### src/rtl/branch_stack.sv
// Branch checkpoint store: per-branch free-list snapshots, one-hot branch masks,
// and mispredict restore/squash generation for the out-of-order core.
module branch_stack #(
  parameter int N               = 3,
  parameter int PHYS_REG_SZ     = 64,
  parameter int NUM_CHECKPOINTS = 4
) (
  input  logic                                          clock,
  input  logic                                          reset,
  input  logic                                          branch_dispatch_valid,
  input  logic [PHYS_REG_SZ-1:0]                        dispatch_free_list,
  input  logic [N-1:0][$clog2(PHYS_REG_SZ)-1:0]         phys_reg_retiring,
  input  logic [$clog2(N+1)-1:0]                        num_retiring_valid,
  input  logic                                          resolve_valid,
  input  logic [NUM_CHECKPOINTS-1:0]                    resolve_mask,
  input  logic                                          resolve_mispredict,
  output logic [NUM_CHECKPOINTS-1:0]                    allocated_mask,
  output logic [NUM_CHECKPOINTS-1:0]                    current_mask,
  output logic                                          stack_full,
  output logic [PHYS_REG_SZ-1:0]                        free_list_restore,
  output logic                                          restore_flag,
  output logic [NUM_CHECKPOINTS-1:0]                    squash_mask
);
  localparam int NC    = NUM_CHECKPOINTS;
  localparam int PR    = PHYS_REG_SZ;
  localparam int CNT_W = $clog2(N+1);

  logic [NC-1:0] valid_r;
  logic [PR-1:0] snapshot_r [NC];
  logic [NC-1:0] older_r    [NC];

  logic [PR-1:0] retire_bits_s;
  logic          onehot_s;
  logic          target_hit_s;
  logic          mispredict_s;
  logic          correct_s;
  logic          alloc_en_s;
  logic [NC-1:0] alloc_onehot_s;
  logic [NC-1:0] alloc_sel_s;
  logic [NC-1:0] squash_s;
  logic [NC-1:0] freed_s;
  logic [PR-1:0] restore_s;

  // Retirement vector from the valid low-index retire slots.
  always_comb begin
    retire_bits_s = {PR{1'b0}};
    for (int j = 0; j < N; j++) begin
      retire_bits_s = retire_bits_s |
        ((CNT_W'(j) < num_retiring_valid) ? ({{(PR-1){1'b0}}, 1'b1} << phys_reg_retiring[j])
                                          : {PR{1'b0}});
    end
  end

  // Resolve decode, squash set, restore snapshot and allocation choice.
  always_comb begin
    onehot_s     = (resolve_mask != {NC{1'b0}}) &&
                   ((resolve_mask & (resolve_mask - {{(NC-1){1'b0}}, 1'b1})) == {NC{1'b0}});
    target_hit_s = resolve_valid && onehot_s && ((resolve_mask & valid_r) != {NC{1'b0}});
    mispredict_s = target_hit_s && resolve_mispredict;
    correct_s    = target_hit_s && !resolve_mispredict;

    squash_s  = {NC{1'b0}};
    restore_s = {PR{1'b0}};
    for (int i = 0; i < NC; i++) begin
      // An entry is younger than the target if the target was live when it was allocated.
      squash_s[i] = resolve_mask[i] | (valid_r[i] & ((older_r[i] & resolve_mask) != {NC{1'b0}}));
      restore_s   = restore_s | (resolve_mask[i] ? snapshot_r[i] : {PR{1'b0}});
    end

    freed_s = mispredict_s ? squash_s : (correct_s ? resolve_mask : {NC{1'b0}});

    alloc_en_s     = branch_dispatch_valid && !(&valid_r) && !(resolve_valid && resolve_mispredict);
    alloc_onehot_s = ~valid_r & (valid_r + {{(NC-1){1'b0}}, 1'b1});
    alloc_sel_s    = alloc_en_s ? alloc_onehot_s : {NC{1'b0}};
  end

  // Output drive; restore/squash are only non-zero on a live mispredict.
  always_comb begin
    allocated_mask    = alloc_sel_s;
    current_mask      = valid_r;
    stack_full        = &valid_r;
    restore_flag      = mispredict_s;
    squash_mask       = mispredict_s ? squash_s : {NC{1'b0}};
    free_list_restore = mispredict_s ? restore_s : {PR{1'b0}};
  end

  // Checkpoint state update: free/squash, allocate, merge retirements.
  always_ff @(posedge clock) begin
    if (reset) begin
      valid_r <= {NC{1'b0}};
      for (int i = 0; i < NC; i++) begin
        snapshot_r[i] <= {PR{1'b0}};
        older_r[i]    <= {NC{1'b0}};
      end
    end else begin
      for (int i = 0; i < NC; i++) begin
        older_r[i] <= older_r[i] & ~freed_s;
        if (freed_s[i]) begin
          valid_r[i] <= 1'b0;
        end else if (alloc_sel_s[i]) begin
          valid_r[i]    <= 1'b1;
          snapshot_r[i] <= dispatch_free_list | retire_bits_s;
          older_r[i]    <= valid_r & ~freed_s;
        end else if (valid_r[i]) begin
          snapshot_r[i] <= snapshot_r[i] | retire_bits_s;
        end else begin
          snapshot_r[i] <= snapshot_r[i];
        end
      end
    end
  end
endmodule

### config.mk
export PLATFORM = ihp-sg13g2
export DESIGN_NAME = branch_stack
export DESIGN_NICKNAME = d
export VERILOG_FILES = /design/src/rtl/branch_stack.sv
export SDC_FILE = /design/constraint.sdc
export NUM_CORES = 1
export LEC_CHECK = 0
export BUFFER_PORTS_ARGS = -buffer_cell sg13g2_buf_2
export CAP_MARGIN = 20
export CORE_UTILIZATION = 47
export CTS_BUF_LIST = sg13g2_buf_16
export DETAILED_ROUTE_END_ITERATION = 10
export PLACE_DENSITY = 0.73
export SYNTH_ARGS = -nofsm -noshare
export SYNTH_HDL_FRONTEND = slang
export SYNTH_SLANG_ARGS = --single-unit
export TNS_END_PERCENT = 20
### constraint.sdc
create_clock -name clock -period 3.39 [get_ports clock]
set_input_delay 0.5085 -clock clock [delete_from_list [all_inputs] [get_ports clock]]
set_output_delay 0.5085 -clock clock [all_outputs]
set_load 0.02 [all_outputs]
### ihp-sg13g2_excerpts/config.mk
# Excerpt of ihp-sg13g2/config.mk
# A value set with ?= is a default, which the design's own settings replace.
export DONT_USE_CELLS += \
sg13g2_lgcp_1 \
sg13g2_sighold \
sg13g2_slgcp_1 \
sg13g2_dfrbp_2
export IO_PLACER_V ?= Metal2
export IO_PLACER_H ?= Metal3
export CORE_MARGIN ?= 17.5
export PLACE_DENSITY ?= 0.65
export MIN_ROUTING_LAYER    ?= Metal2
export MAX_ROUTING_LAYER    ?= Metal5
### ihp-sg13g2_excerpts/tech.lef
# Excerpt of ihp-sg13g2/lef/sg13g2_tech.lef
LAYER Metal2
  TYPE ROUTING ;
  DIRECTION VERTICAL ;
  PITCH 0.48 ;
  WIDTH 0.20 ;
END Metal2
LAYER Metal3
  TYPE ROUTING ;
  DIRECTION HORIZONTAL ;
  PITCH 0.42 ;
  WIDTH 0.20 ;
END Metal3
LAYER Metal4
  TYPE ROUTING ;
  DIRECTION VERTICAL ;
  PITCH 0.48 ;
  WIDTH 0.20 ;
END Metal4
LAYER Metal5
  TYPE ROUTING ;
  DIRECTION HORIZONTAL ;
  PITCH 0.42 ;
  WIDTH 0.20 ;
END Metal5
# Excerpt of ihp-sg13g2/lef/sg13g2_stdcell.lef
SITE CoreSite
  CLASS CORE ;
  SIZE 0.48 BY 3.78 ;
END CoreSite
### ihp-sg13g2_excerpts/setRC.tcl
# Excerpt of ihp-sg13g2/setRC.tcl
# kohm/um and pF/um, for estimates until the routed wires are extracted.
set_layer_rc -layer Metal2 -resistance 2.53519E-03 -capacitance 1.69121E-04
set_layer_rc -layer Metal3 -resistance 1.54329E-03 -capacitance 1.82832E-04
set_layer_rc -layer Metal4 -resistance 6.31424E-04 -capacitance 1.66454E-04
set_layer_rc -layer Metal5 -resistance 6.84051E-04 -capacitance 8.57431E-05
set_wire_rc -signal -resistance 2.07259E-03 -capacitance 1.73072E-04
set_wire_rc -clock -resistance 2.48603E-03 -capacitance 1.44812E-04
### ihp-sg13g2_excerpts/cells.lib
/* Excerpt of the cell library that the flow read, with its values unchanged. It holds, for a
   selection of cell families, the type with the most instances after synthesis of run 1. Some cells
   of the worst setup path after layout of run 1 are included. Some of that path's arcs have their
   delay table, in full. Where several tables fit an arc's edges, the slowest sets its delay; tables
   that set no delay on this path are left out. Everything else is left out. */
/* ihp-sg13g2/lib/sg13g2_stdcell_typ_1p20V_25C.lib */
library (sg13g2_stdcell_typ_1p20V_25C) {
  delay_model : table_lookup;
  capacitive_load_unit (1,pf);
  leakage_power_unit : "1pW";
  time_unit : "1ns";
  voltage_unit : "1V";
  nom_temperature : 25;
  nom_voltage : 1.2;
  operating_conditions (sg13g2_stdcell_typ_1p20V_25C) {
    process : 1;
    temperature : 25;
    voltage : 1.2;
  }
  lu_table_template (TIMING_DELAY_7x7ds1) {
    variable_1 : input_net_transition;
    variable_2 : total_output_net_capacitance;
  }
  cell (sg13g2_a21oi_1) {
    area : 9.072;
    cell_leakage_power : 114.477;
    pin (Y) {
      direction : "output";
      function : "!((A1*A2)+B1)";
      timing () {
        related_pin : "B1";
        timing_sense : negative_unate;
        timing_type : combinational;
        when : "(A1 * !A2)";
        cell_rise (TIMING_DELAY_7x7ds1) {
          index_1 ("0.0186, 0.0966, 0.174, 0.3294, 0.6408, 1.263, 2.5074");
          index_2 ("0.001, 0.0234, 0.039, 0.0648, 0.108, 0.18, 0.3");
          values ( \
            "0.0442518, 0.177882, 0.26846, 0.41776, 0.667508, 1.08338, 1.7764", \
            "0.0714742, 0.213119, 0.303945, 0.453705, 0.703854, 1.11994, 1.81422", \
            "0.0880628, 0.246723, 0.338496, 0.488213, 0.738568, 1.15557, 1.84807", \
            "0.110441, 0.306734, 0.407092, 0.56081, 0.811394, 1.22783, 1.92065", \
            "0.141166, 0.397947, 0.520893, 0.695059, 0.958079, 1.3774, 2.0701", \
            "0.181362, 0.523613, 0.681658, 0.900786, 1.2082, 1.66193, 2.36418", \
            "0.233712, 0.687653, 0.901985, 1.1898, 1.58521, 2.13159, 2.91669" \
          );
        }
      }
    }
    pin (A1) {
      direction : "input";
      capacitance : 0.00301392;
      rise_capacitance : 0.00298592;
      fall_capacitance : 0.00304192;
    }
    pin (A2) {
      direction : "input";
      capacitance : 0.00304949;
      rise_capacitance : 0.00309582;
      fall_capacitance : 0.00300316;
    }
    pin (B1) {
      direction : "input";
      capacitance : 0.00287829;
      rise_capacitance : 0.0029488;
      fall_capacitance : 0.00280779;
    }
  }
  cell (sg13g2_buf_1) {
    area : 7.2576;
    cell_leakage_power : 110.317;
    pin (X) {
      direction : "output";
      function : "A";
    }
    pin (A) {
      direction : "input";
      capacitance : 0.00226339;
      rise_capacitance : 0.00229273;
      fall_capacitance : 0.00223405;
    }
  }
  cell (sg13g2_buf_2) {
    area : 9.072;
    pin (X) {
      direction : "output";
      function : "A";
      timing () {
        related_pin : "A";
        timing_sense : positive_unate;
        timing_type : combinational;
        cell_fall (TIMING_DELAY_7x7ds1) {
          index_1 ("0.0186, 0.0966, 0.174, 0.3294, 0.6408, 1.263, 2.5074");
          index_2 ("0.001, 0.0468, 0.078, 0.1296, 0.216, 0.36, 0.6");
          values ( \
            "0.0610477, 0.122568, 0.157706, 0.215185, 0.311077, 0.470558, 0.736255", \
            "0.0973287, 0.160149, 0.195372, 0.252816, 0.348678, 0.508213, 0.773823", \
            "0.121182, 0.185907, 0.221283, 0.278717, 0.374545, 0.533945, 0.799671", \
            "0.154834, 0.224317, 0.259635, 0.317004, 0.4127, 0.572011, 0.837483", \
            "0.200369, 0.278554, 0.314848, 0.371552, 0.466412, 0.625818, 0.890958", \
            "0.25536, 0.348347, 0.386094, 0.442896, 0.537948, 0.696205, 0.961124", \
            "0.323575, 0.436744, 0.478766, 0.539276, 0.635419, 0.794093, 1.05872" \
          );
        }
      }
    }
    pin (A) {
      direction : "input";
      capacitance : 0.00261926;
      rise_capacitance : 0.002663;
      fall_capacitance : 0.00257552;
    }
  }
  cell (sg13g2_dfrbpq_1) {
    area : 48.9888;
    cell_leakage_power : 510.516;
    pin (Q) {
      direction : "output";
      function : "IQ";
    }
    pin (CLK) {
      direction : "input";
      capacitance : 0.00276968;
      rise_capacitance : 0.00296935;
      fall_capacitance : 0.00253673;
    }
    pin (D) {
      direction : "input";
      capacitance : 0.00141962;
      rise_capacitance : 0.00140953;
      fall_capacitance : 0.00142972;
    }
    pin (RESET_B) {
      direction : "input";
      capacitance : 0.00508666;
      rise_capacitance : 0.00509659;
      fall_capacitance : 0.00507838;
    }
    ff (IQ,IQN) {
      clear : "RESET_B'";
      clocked_on : "CLK";
      next_state : "D";
    }
  }
  cell (sg13g2_nand2_1) {
    area : 7.2576;
    cell_leakage_power : 81.2456;
    pin (Y) {
      direction : "output";
      function : "!(A*B)";
    }
    pin (A) {
      direction : "input";
      capacitance : 0.00288593;
      rise_capacitance : 0.00292764;
      fall_capacitance : 0.00284422;
    }
    pin (B) {
      direction : "input";
      capacitance : 0.00297812;
      rise_capacitance : 0.00309603;
      fall_capacitance : 0.0028602;
    }
  }
  cell (sg13g2_nand3b_1) {
    area : 12.7008;
    pin (Y) {
      direction : "output";
      function : "!(!A_N*B*C)";
      timing () {
        related_pin : "A_N";
        timing_sense : positive_unate;
        timing_type : combinational;
        cell_fall (TIMING_DELAY_7x7ds1) {
          index_1 ("0.0186, 0.0966, 0.174, 0.3294, 0.6408, 1.263, 2.5074");
          index_2 ("0.001, 0.0234, 0.039, 0.0648, 0.108, 0.18, 0.3");
          values ( \
            "0.0761481, 0.214057, 0.307378, 0.461502, 0.71923, 1.14883, 1.86472", \
            "0.107709, 0.245637, 0.339225, 0.493611, 0.751407, 1.18122, 1.89755", \
            "0.127132, 0.265134, 0.35891, 0.513288, 0.772956, 1.2013, 1.91731", \
            "0.155041, 0.292877, 0.386609, 0.541097, 0.799201, 1.22905, 1.94541", \
            "0.192686, 0.330485, 0.424028, 0.578499, 0.836764, 1.26663, 1.98261", \
            "0.239366, 0.381156, 0.473999, 0.627672, 0.88559, 1.31557, 2.03175", \
            "0.293573, 0.447047, 0.540555, 0.693723, 0.950757, 1.38022, 2.09688" \
          );
        }
      }
    }
    pin (A_N) {
      direction : "input";
      capacitance : 0.00222256;
      rise_capacitance : 0.00225252;
      fall_capacitance : 0.00219259;
    }
    pin (B) {
      direction : "input";
      capacitance : 0.00297309;
      rise_capacitance : 0.00307879;
      fall_capacitance : 0.00286738;
    }
    pin (C) {
      direction : "input";
      capacitance : 0.00298984;
      rise_capacitance : 0.00311115;
      fall_capacitance : 0.00286853;
    }
  }
  cell (sg13g2_o21ai_1) {
    area : 9.072;
    cell_leakage_power : 126.64;
    pin (Y) {
      direction : "output";
      function : "!((A1+A2)*B1)";
    }
    pin (A1) {
      direction : "input";
      capacitance : 0.00337155;
      rise_capacitance : 0.00346418;
      fall_capacitance : 0.00327892;
    }
    pin (A2) {
      direction : "input";
      capacitance : 0.0033406;
      rise_capacitance : 0.00352754;
      fall_capacitance : 0.00315366;
    }
    pin (B1) {
      direction : "input";
      capacitance : 0.00320963;
      rise_capacitance : 0.00329962;
      fall_capacitance : 0.00311964;
    }
  }
}
Cells and area after synthesis of run 1, for the excerpt's cell types
{ "synth_cell_usage": {"columns": ["lib_cell", "n", "area_um2"], "rows": [
  ["a21oi_1", 337, 3057.3],
  ["o21ai_1", 275, 2494.8],
  ["dfrbpq_1", 272, 13325.0],
  ["nand2_1", 247, 1792.6],
  ["buf_1", 141, 1023.3],
  ["buf_2", 69, 626.0],
  ["nand3b_1", 6, 76.2],
  ["other types (30)", 766, 8117.8],
  ["all cells", 2113, 30512.9]
]} }

Cell delays on the worst setup path of the routed design of run 1
Extracted parasitics: loads include the wires, and delays are computed at the effective capacitance, not at the whole load.
{ "layout_launch": {"kind": "input to output", "input_arrival_ns": 0.5085} }
{ "layout_path_arcs": {"columns": ["lib_cell", "pins", "edge_in_out", "input_wire_delay_ns", "input_transition_ns", "load_cap_pF", "arc_delay_ns", "out_arrival_ns"], "rows": [
  ["buf_2", "A to X", "fall to fall", 0.0000, 0.0001, 0.0230, 0.0818, 0.5903],
  ["nand3b_1", "A_N to Y", "fall to fall", 0.0002, 0.0465, 0.0031, 0.1002, 0.6907],
  ["a21o_1", "A2 to X", "fall to fall", 0.0000, 0.0655, 0.0060, 0.1339, 0.8246],
  ["a221oi_1", "A1 to Y", "fall to rise", 0.0001, 0.0354, 0.0223, 0.3038, 1.1284],
  ["nand2_1", "B to Y", "rise to fall", 0.0004, 0.3325, 0.0350, 0.3047, 1.4336],
  ["buf_1", "A to X", "fall to fall", 0.0004, 0.2394, 0.0620, 0.2605, 1.6945],
  ["buf_1", "A to X", "fall to fall", 0.0044, 0.1974, 0.0287, 0.1799, 1.8788],
  ["a21oi_1", "B1 to Y", "fall to rise", 0.0003, 0.0963, 0.0077, 0.1135, 1.9926],
  ["buf_2", "A to X", "rise to rise", 0.0001, 0.0966, 0.0227, 0.1270, 2.1198]
]} }
{ "layout_path_end": {"t_arrival_ns": 2.1201, "t_required_ns": 2.8815, "setup_slack_ns": 0.7614} }

==> out/qor.txt, run 1 <==
status: finished, final reports clean
Pwr Density: 240 mW/mm²
Worst Setup Start Kind: input port
synthesized flop and latch total: 272
# Post-CTS Setup Buffers: 0
Tap Cells: 0
Sw Share: 18.8%
IO Pins: 171
Syn. warnings: 1
die width: 290 µm
cts repair resizes: 0
delay-heaviest family, CP: buffers and inverters
Detail Route Metal4 WL: 8010 µm
drt pass-1 iters: 5
Multi-input gate area: 0.0137 mm²
core area: 0.0644 mm²
Root Buffer: buf_16
Final #Nets: 2653
Arrival @ worst endpoint: 2.12 ns
Final Routed Wirelength: 86500 µm
worst-margin pin slew: 0.845 ns
H-tree depth: 3
top cells by area, synth: dfrbpq_1 44%, a21oi_1 10%, o21ai_1 8.2%, a22oi_1 6.7%, nand2_1 5.9%
clock-pin slew on the worst setup and hold paths: 0.02 ns
Net Switching: 1.59 mW
All-Layer GR Usage: 13.0%
max-fanout violation count: 0
ANT cells: 0
Vias: 17700
Fill cells: 3650
Metal2 WL: 40800 µm
WL Metal3: 37600 µm
RSZ-0062 raised after global routing: no
Final Hold Fails: 0
worst hold margin: 0.282 ns
Critical Path, Cell by Cell: buf_2, nand3b_1, a21o_1, a221oi_1, nand2_1, buf_1, buf_1, a21oi_1, buf_2
Via density: 6.92
vias in the first global route: 16900
worst-case clock skew: 0.00556 ns
FP Rows: 67
DR WL/cell: 33.7 µm
Synth Instances: 2113
CTS sink cnt: 272
P&R area growth vs syn: 15.0%
Die ar.: 0.0840 mm²
max-slew violation total from the final report: 0
area of the mapped netlist: 0.0305 mm²
first-pass GRT wire length: 127000 µm
Initial Util: 47.4%
fin util: 54.5%
final period utilization: 77.5%
maximum net fanout on the critical path: 7
syn avg cell area: 14.4 µm²
port bufs: 170
share of cells above drive strength 1: 9.95%
CTS Buf Count: 43
Worst Path Required: 2.88 ns
Int Pwr: 6.84 mW
peak supply drop: 7120 µV
Min-Delay Path Class: reg2reg
largest net degree at the start of global routing: 9
# DRC: 0
sequential share of power: 54.5%
critical path's slowest cell: a221oi_1
Antenna Violating Nets Remaining: 0
Post-DP HPWL: 68200 µm
post-synth top area share: 43.7%
CTS tree: built
initial antenna violation count: 0
Iter 0 DRT Violations: 1701
Die Span Y: 290 µm
Max Cap Viol: 0
Worst setup EP type: output port
FMAX: 0.380 GHz
leakage power: 2000 nW
min Tclk post-route: 2.63 ns
Setup violations, final: 0
TNS Setup: 0 ns
Bufs and invs on worst path: 4
clock share of power: 37.4%
Distinct cells, synth: 37
commonest register cell after synthesis: dfrbpq_1
slew margin rel.: 66.3%
gr ovfl total: 0
clk buf depth: 3
placer congestion estimate: 0.546
post-synthesis sequential area ratio: 43.7%
post-cts hold buffer count: 0
Logic pwr share: 8.1%
worst-skew pair later-pin latency: 0.26 ns
Reg area: 0.0133 mm²
Crit Path Category: in2out
max incr delay on CP: 0.30 ns
area leader, netlist: dfrbpq_1
-- metal layers --
| metal | vias up | GRT usage (%) | share of wire (%) |
|---|---|---|---|
| Metal1 | 8329 | - | - |
| Metal2 | 8425 | 31.8 | 47 |
| Metal3 | 975 | 20.1 | 43 |
| Metal4 | 17 | 1.52 | 9.3 |
| Metal5 | - | 0 | 0.095 |
-- per-stage QoR --
step                std cells  cell area, µm²  total power [mW]  setup slack (ns)
detailed placement       2515           32900              5.29             0.769
CTS                      2564           35100              8.40             0.743
global route             2564           35100              8.61             0.596
floorplan                2384           32500              5.08              1.27
global placement         2515           32900              5.27             0.822
finish                   2564           35100              8.44             0.761
-- state kept, by name (all words and copies together), names as in the netlist --
name and flops:
snapshot_r 256, older_r 12, current_mask 4
-- logic make-up (layout without fill, tap and decap cells) --
logic type	Yosys count	in the layout	synth area share, %
AND/OR/NAND/NOR	569	569	15.5
AO/OA/AOI/OAI	889	889	29.1
other	1	272	0.0238
flip-flops	272	272	43.7
multiplexers	5	5	0.297
buffers and inverters	377	557	11.4
-- cell usage after synthesis, types with 2 or more instances --
cell type	count
a21o_1	7
a21oi_1	337
a21oi_2	2
a221oi_1	80
a22oi_1	188
and2_1	7
and3_1	3
buf_1	141
buf_16	4
buf_2	69
buf_4	35
buf_8	24
dfrbpq_1	272
inv_1	100
inv_2	2
mux2_1	5
nand2_1	247
nand2_2	6
nand2b_1	28
nand3_1	8
nand3b_1	6
nand4_1	3
nor2_1	87
nor2_2	5
nor2b_1	41
nor2b_2	2
nor3_1	95
nor3_2	6
nor4_1	16
o21ai_1	275
or2_1	3
or3_1	4
-- power groups by stage --
stage | Sequential (mW) | Combinational, mW | Clock, mW
2_1_floorplan | 4.61 | 0.475 | 0
3_3_place_gp | 4.63 | 0.643 | 0
3_5_place_dp | 4.63 | 0.658 | 0
4_1_cts | 4.60 | 0.662 | 3.14
5_1_grt | 4.61 | 0.744 | 3.25
6_report | 4.60 | 0.684 | 3.15
-- cell type report --
class,count,share of cell area (%)
Multi-Input combinational cell,1463,39.0
Clock buffer,49,6.33
Tie cell,272,5.63
Inverter,104,1.68
Sequential cell,272,38.0
Timing Repair Buffer,404,9.37
-- path summary, 6_finish.rpt --
check | cells after the start | slack (ns) | startpoint | to
setup / recovery | 9 | 0.76 | resolve_mask[1] | free_list_restore[61]
hold / removal | 2 | 0.28 | snapshot_r[2][34] | snapshot_r[2][34]
setup reg to reg | 9 | 1.13 | current_mask[0] | snapshot_r[0][40]
hold reg to reg | 2 | 0.28 | snapshot_r[2][34] | snapshot_r[2][34]
-- worst min-delay path: cells and delay by family, from the launching register on --
kind | cells | cell delay (ns)
flip-flops | 1 | 0.17
AO/OA/AOI/OAI | 1 | 0.04
AND/OR/NAND/NOR | 1 | 0.04
-- cell usage in the layout (no fill, tap or decap), types with 2 or more instances in the layout --
cell type and count:
nor4_1 16, a22oi_1 188, buf_4 3, nand4_1 3
nor3_2 6, nand3b_1 6, nor2_2 5, tiehi 272
nand2b_1 28, mux2_1 5, and2_1 7, nor2b_2 2
nor3_1 95, buf_16 49, a221oi_1 80, buf_1 224
or3_1 4, nor2b_1 41, a21o_1 7, nand2_1 247
o21ai_1 275, a21oi_1 337, nor2_1 87, buf_2 176
or2_1 3, nand3_1 8, inv_2 2, and3_1 3
inv_1 100, a21oi_2 2, dfrbpq_1 272, nand2_2 6
Note: power is estimated with default switching activity, not from simulation.
==> inputs of run 2 (changes only) <==
Settings changed: PLACE_DENSITY 0.73 to 0.75.
Clock period 3.39 ns to 2.1 ns, I/O delays scaled along.
==> run 2 against run 1 <==
  * Clock-buffer cell count unchanged
  * Sequential power increased by 62%
  * Die area stayed put
  * Routed wire length is 0.62% higher
  * Hold slack lost 0.048 ns
  * Sequential share of layout area is 0.38 points lower
  * Final area rose by 1.0%
  * Critical path depth unchanged
  * Non-clock buffer count is 34 higher
  * Clock skew about the same
  * Critical path type is now reg2out
  * Highest routed layer unchanged
==> out/qor.txt, run 2 (synthesis gave the netlist of run 1 again) <==
FMAX: 0.505 GHz
max reg flops: 256
# Post-CTS Setup Buffers: 0
die width: 290 µm
clk buf depth: 3
share of cells above drive strength 1: 10.8%
Net Switching: 2.59 mW
Root Buffer: buf_16
Max Cap Viol: 0
drt pass-1 iters: 5
All-Layer GR Usage: 13.2%
Final Hold Fails: 0
worst-case clock skew: 0.00553 ns
clock share of power: 37.4%
largest net degree at the start of global routing: 9
first-pass GRT wire length: 129000 µm
Arrival @ worst endpoint: 1.67 ns
Final Routed Wirelength: 87000 µm
Worst Path Required: 1.78 ns
core area: 0.0644 mm²
worst slack at placement: 0.130 ns
clock-pin slew on the worst setup and hold paths: 0.03 ns
initial antenna violation count: 0
Iter 0 DRT Violations: 1929
placer congestion estimate: 0.556
max-fanout violation count: 0
Pwr Density: 385 mW/mm²
TNS Setup: 0 ns
P&R area growth vs syn: 16.2%
fin worst setup slack: 0.120 ns
IO Pins: 171
worst-margin pin slew: 0.558 ns
Worst Setup Start Kind: flip-flop
Reg with most FFs: snapshot_r
vias in the first global route: 17300
worst-skew pair later-pin latency: 0.27 ns
leakage power: 1980 nW
# DRC: 0
Final #Nets: 2687
Vias: 18100
Setup violations, final: 0
Antenna Violating Nets Remaining: 0
commonest cells after routing, fill and taps aside: 337 x a21oi_1, 275 x o21ai_1, 272 x tiehi, 271 x dfrbpq_1, 247 x nand2_1
peak supply drop: 13000 µV
Fill cells: 3682
fin util: 55.0%
CTS tree: built
port bufs: 170
Crit Path Category: reg2out
Logic pwr share: 8.2%
ANT cells: 0
CTS Buf Count: 43
Worst setup EP type: output port
min Tclk post-route: 1.98 ns
WL Metal3: 38400 µm
RSZ-0062 raised after global routing: no
H-tree depth: 3
status: finished, final reports clean
Initial Util: 47.4%
Int Pwr: 11.1 mW
gr ovfl total: 0
commonest non-fill, non-tap cell in the layout: a21oi_1
Die ar.: 0.0840 mm²
DR WL/cell: 33.5 µm
Tap Cells: 0
max-slew violation total from the final report: 0
Post-DP HPWL: 68700 µm
Via density: 6.97
CTS sink cnt: 272
FP Rows: 67
Metal2 WL: 40300 µm
final period utilization: 94.3%
maximum net fanout on the critical path: 8
slew margin rel.: 77.7%
Detail Route Metal4 WL: 8110 µm
Min-Delay Path Class: in2reg
sequential share of power: 54.4%
Sw Share: 19.0%
Die Span Y: 290 µm
run 2: worst max-delay path, cell delays in order, from the launching register on:
cell	delay, ns
dfrbpq_2	0.25
and2_1	0.11
a21oi_1	0.07
a221oi_1	0.19
nand2_1	0.11
buf_2	0.13
buf_4	0.13
buf_1	0.12
a21oi_1	0.13
buf_2	0.14
run 2: area by class of cell:
cell class | count | area, µm² | share of cell area [%]
Clock buffer | 49 | 2220 | 6.27
Inverter | 104 | 588 | 1.66
Multi-Input combinational cell | 1463 | 13700 | 38.6
Sequential cell | 272 | 13300 | 37.6
Tie cell | 272 | 1970 | 5.57
Timing Repair Buffer | 438 | 3650 | 10.3
run 2: timing repair:
| action | 4_1_cts | 5_1_grt |
|---|---|---|
| setup endpoints to repair | 0 | 48 |
| gates resized for setup | 0 | 4 |
| hold endpoints to repair | 0 | 0 |
| hold buffers | 0 | 0 |
run 2: through the flow:
step / hold slack (ns) / total power, mW / cell area, µm² / std cells
global route: 0.215 / 13.9 / 35500 / 2598
floorplan: 0.263 / 8.21 / 32500 / 2384
finish: 0.234 / 13.7 / 35500 / 2598
detailed placement: 0.277 / 8.55 / 33200 / 2549
CTS: 0.209 / 13.6 / 35400 / 2598
global placement: 0.271 / 8.51 / 33200 / 2549
run 2: worst paths after layout:
check / end / depth (start not counted) / from / slack, ns
worst max-delay path: free_list_restore[21] / 9 / current_mask[2] / 0.12
worst min-delay path: snapshot_r[3][62] / 2 / reset / 0.23
worst max register to register: snapshot_r[0][26] / 9 / current_mask[0] / 0.18
worst min register to register: snapshot_r[0][8] / 2 / snapshot_r[0][8] / 0.28
run 2: power by group through the flow:
stage	logic (mW)	registers (mW)	clock network, mW
global placement	1.04	7.47	0
detailed placement	1.07	7.48	0
finish	1.12	7.43	5.11
global route	1.22	7.44	5.29
floorplan	0.767	7.44	0
CTS	1.08	7.42	5.09
run 2: metal layers:
layer | up-vias | share of wire [%] | track usage (%)
Metal1 | 8387 | - | -
Metal2 | 8543 | 46 | 31.8
Metal3 | 1157 | 44 | 20.8
Metal4 | 33 | 9.3 | 1.36
Metal5 | - | 0.25 | 0
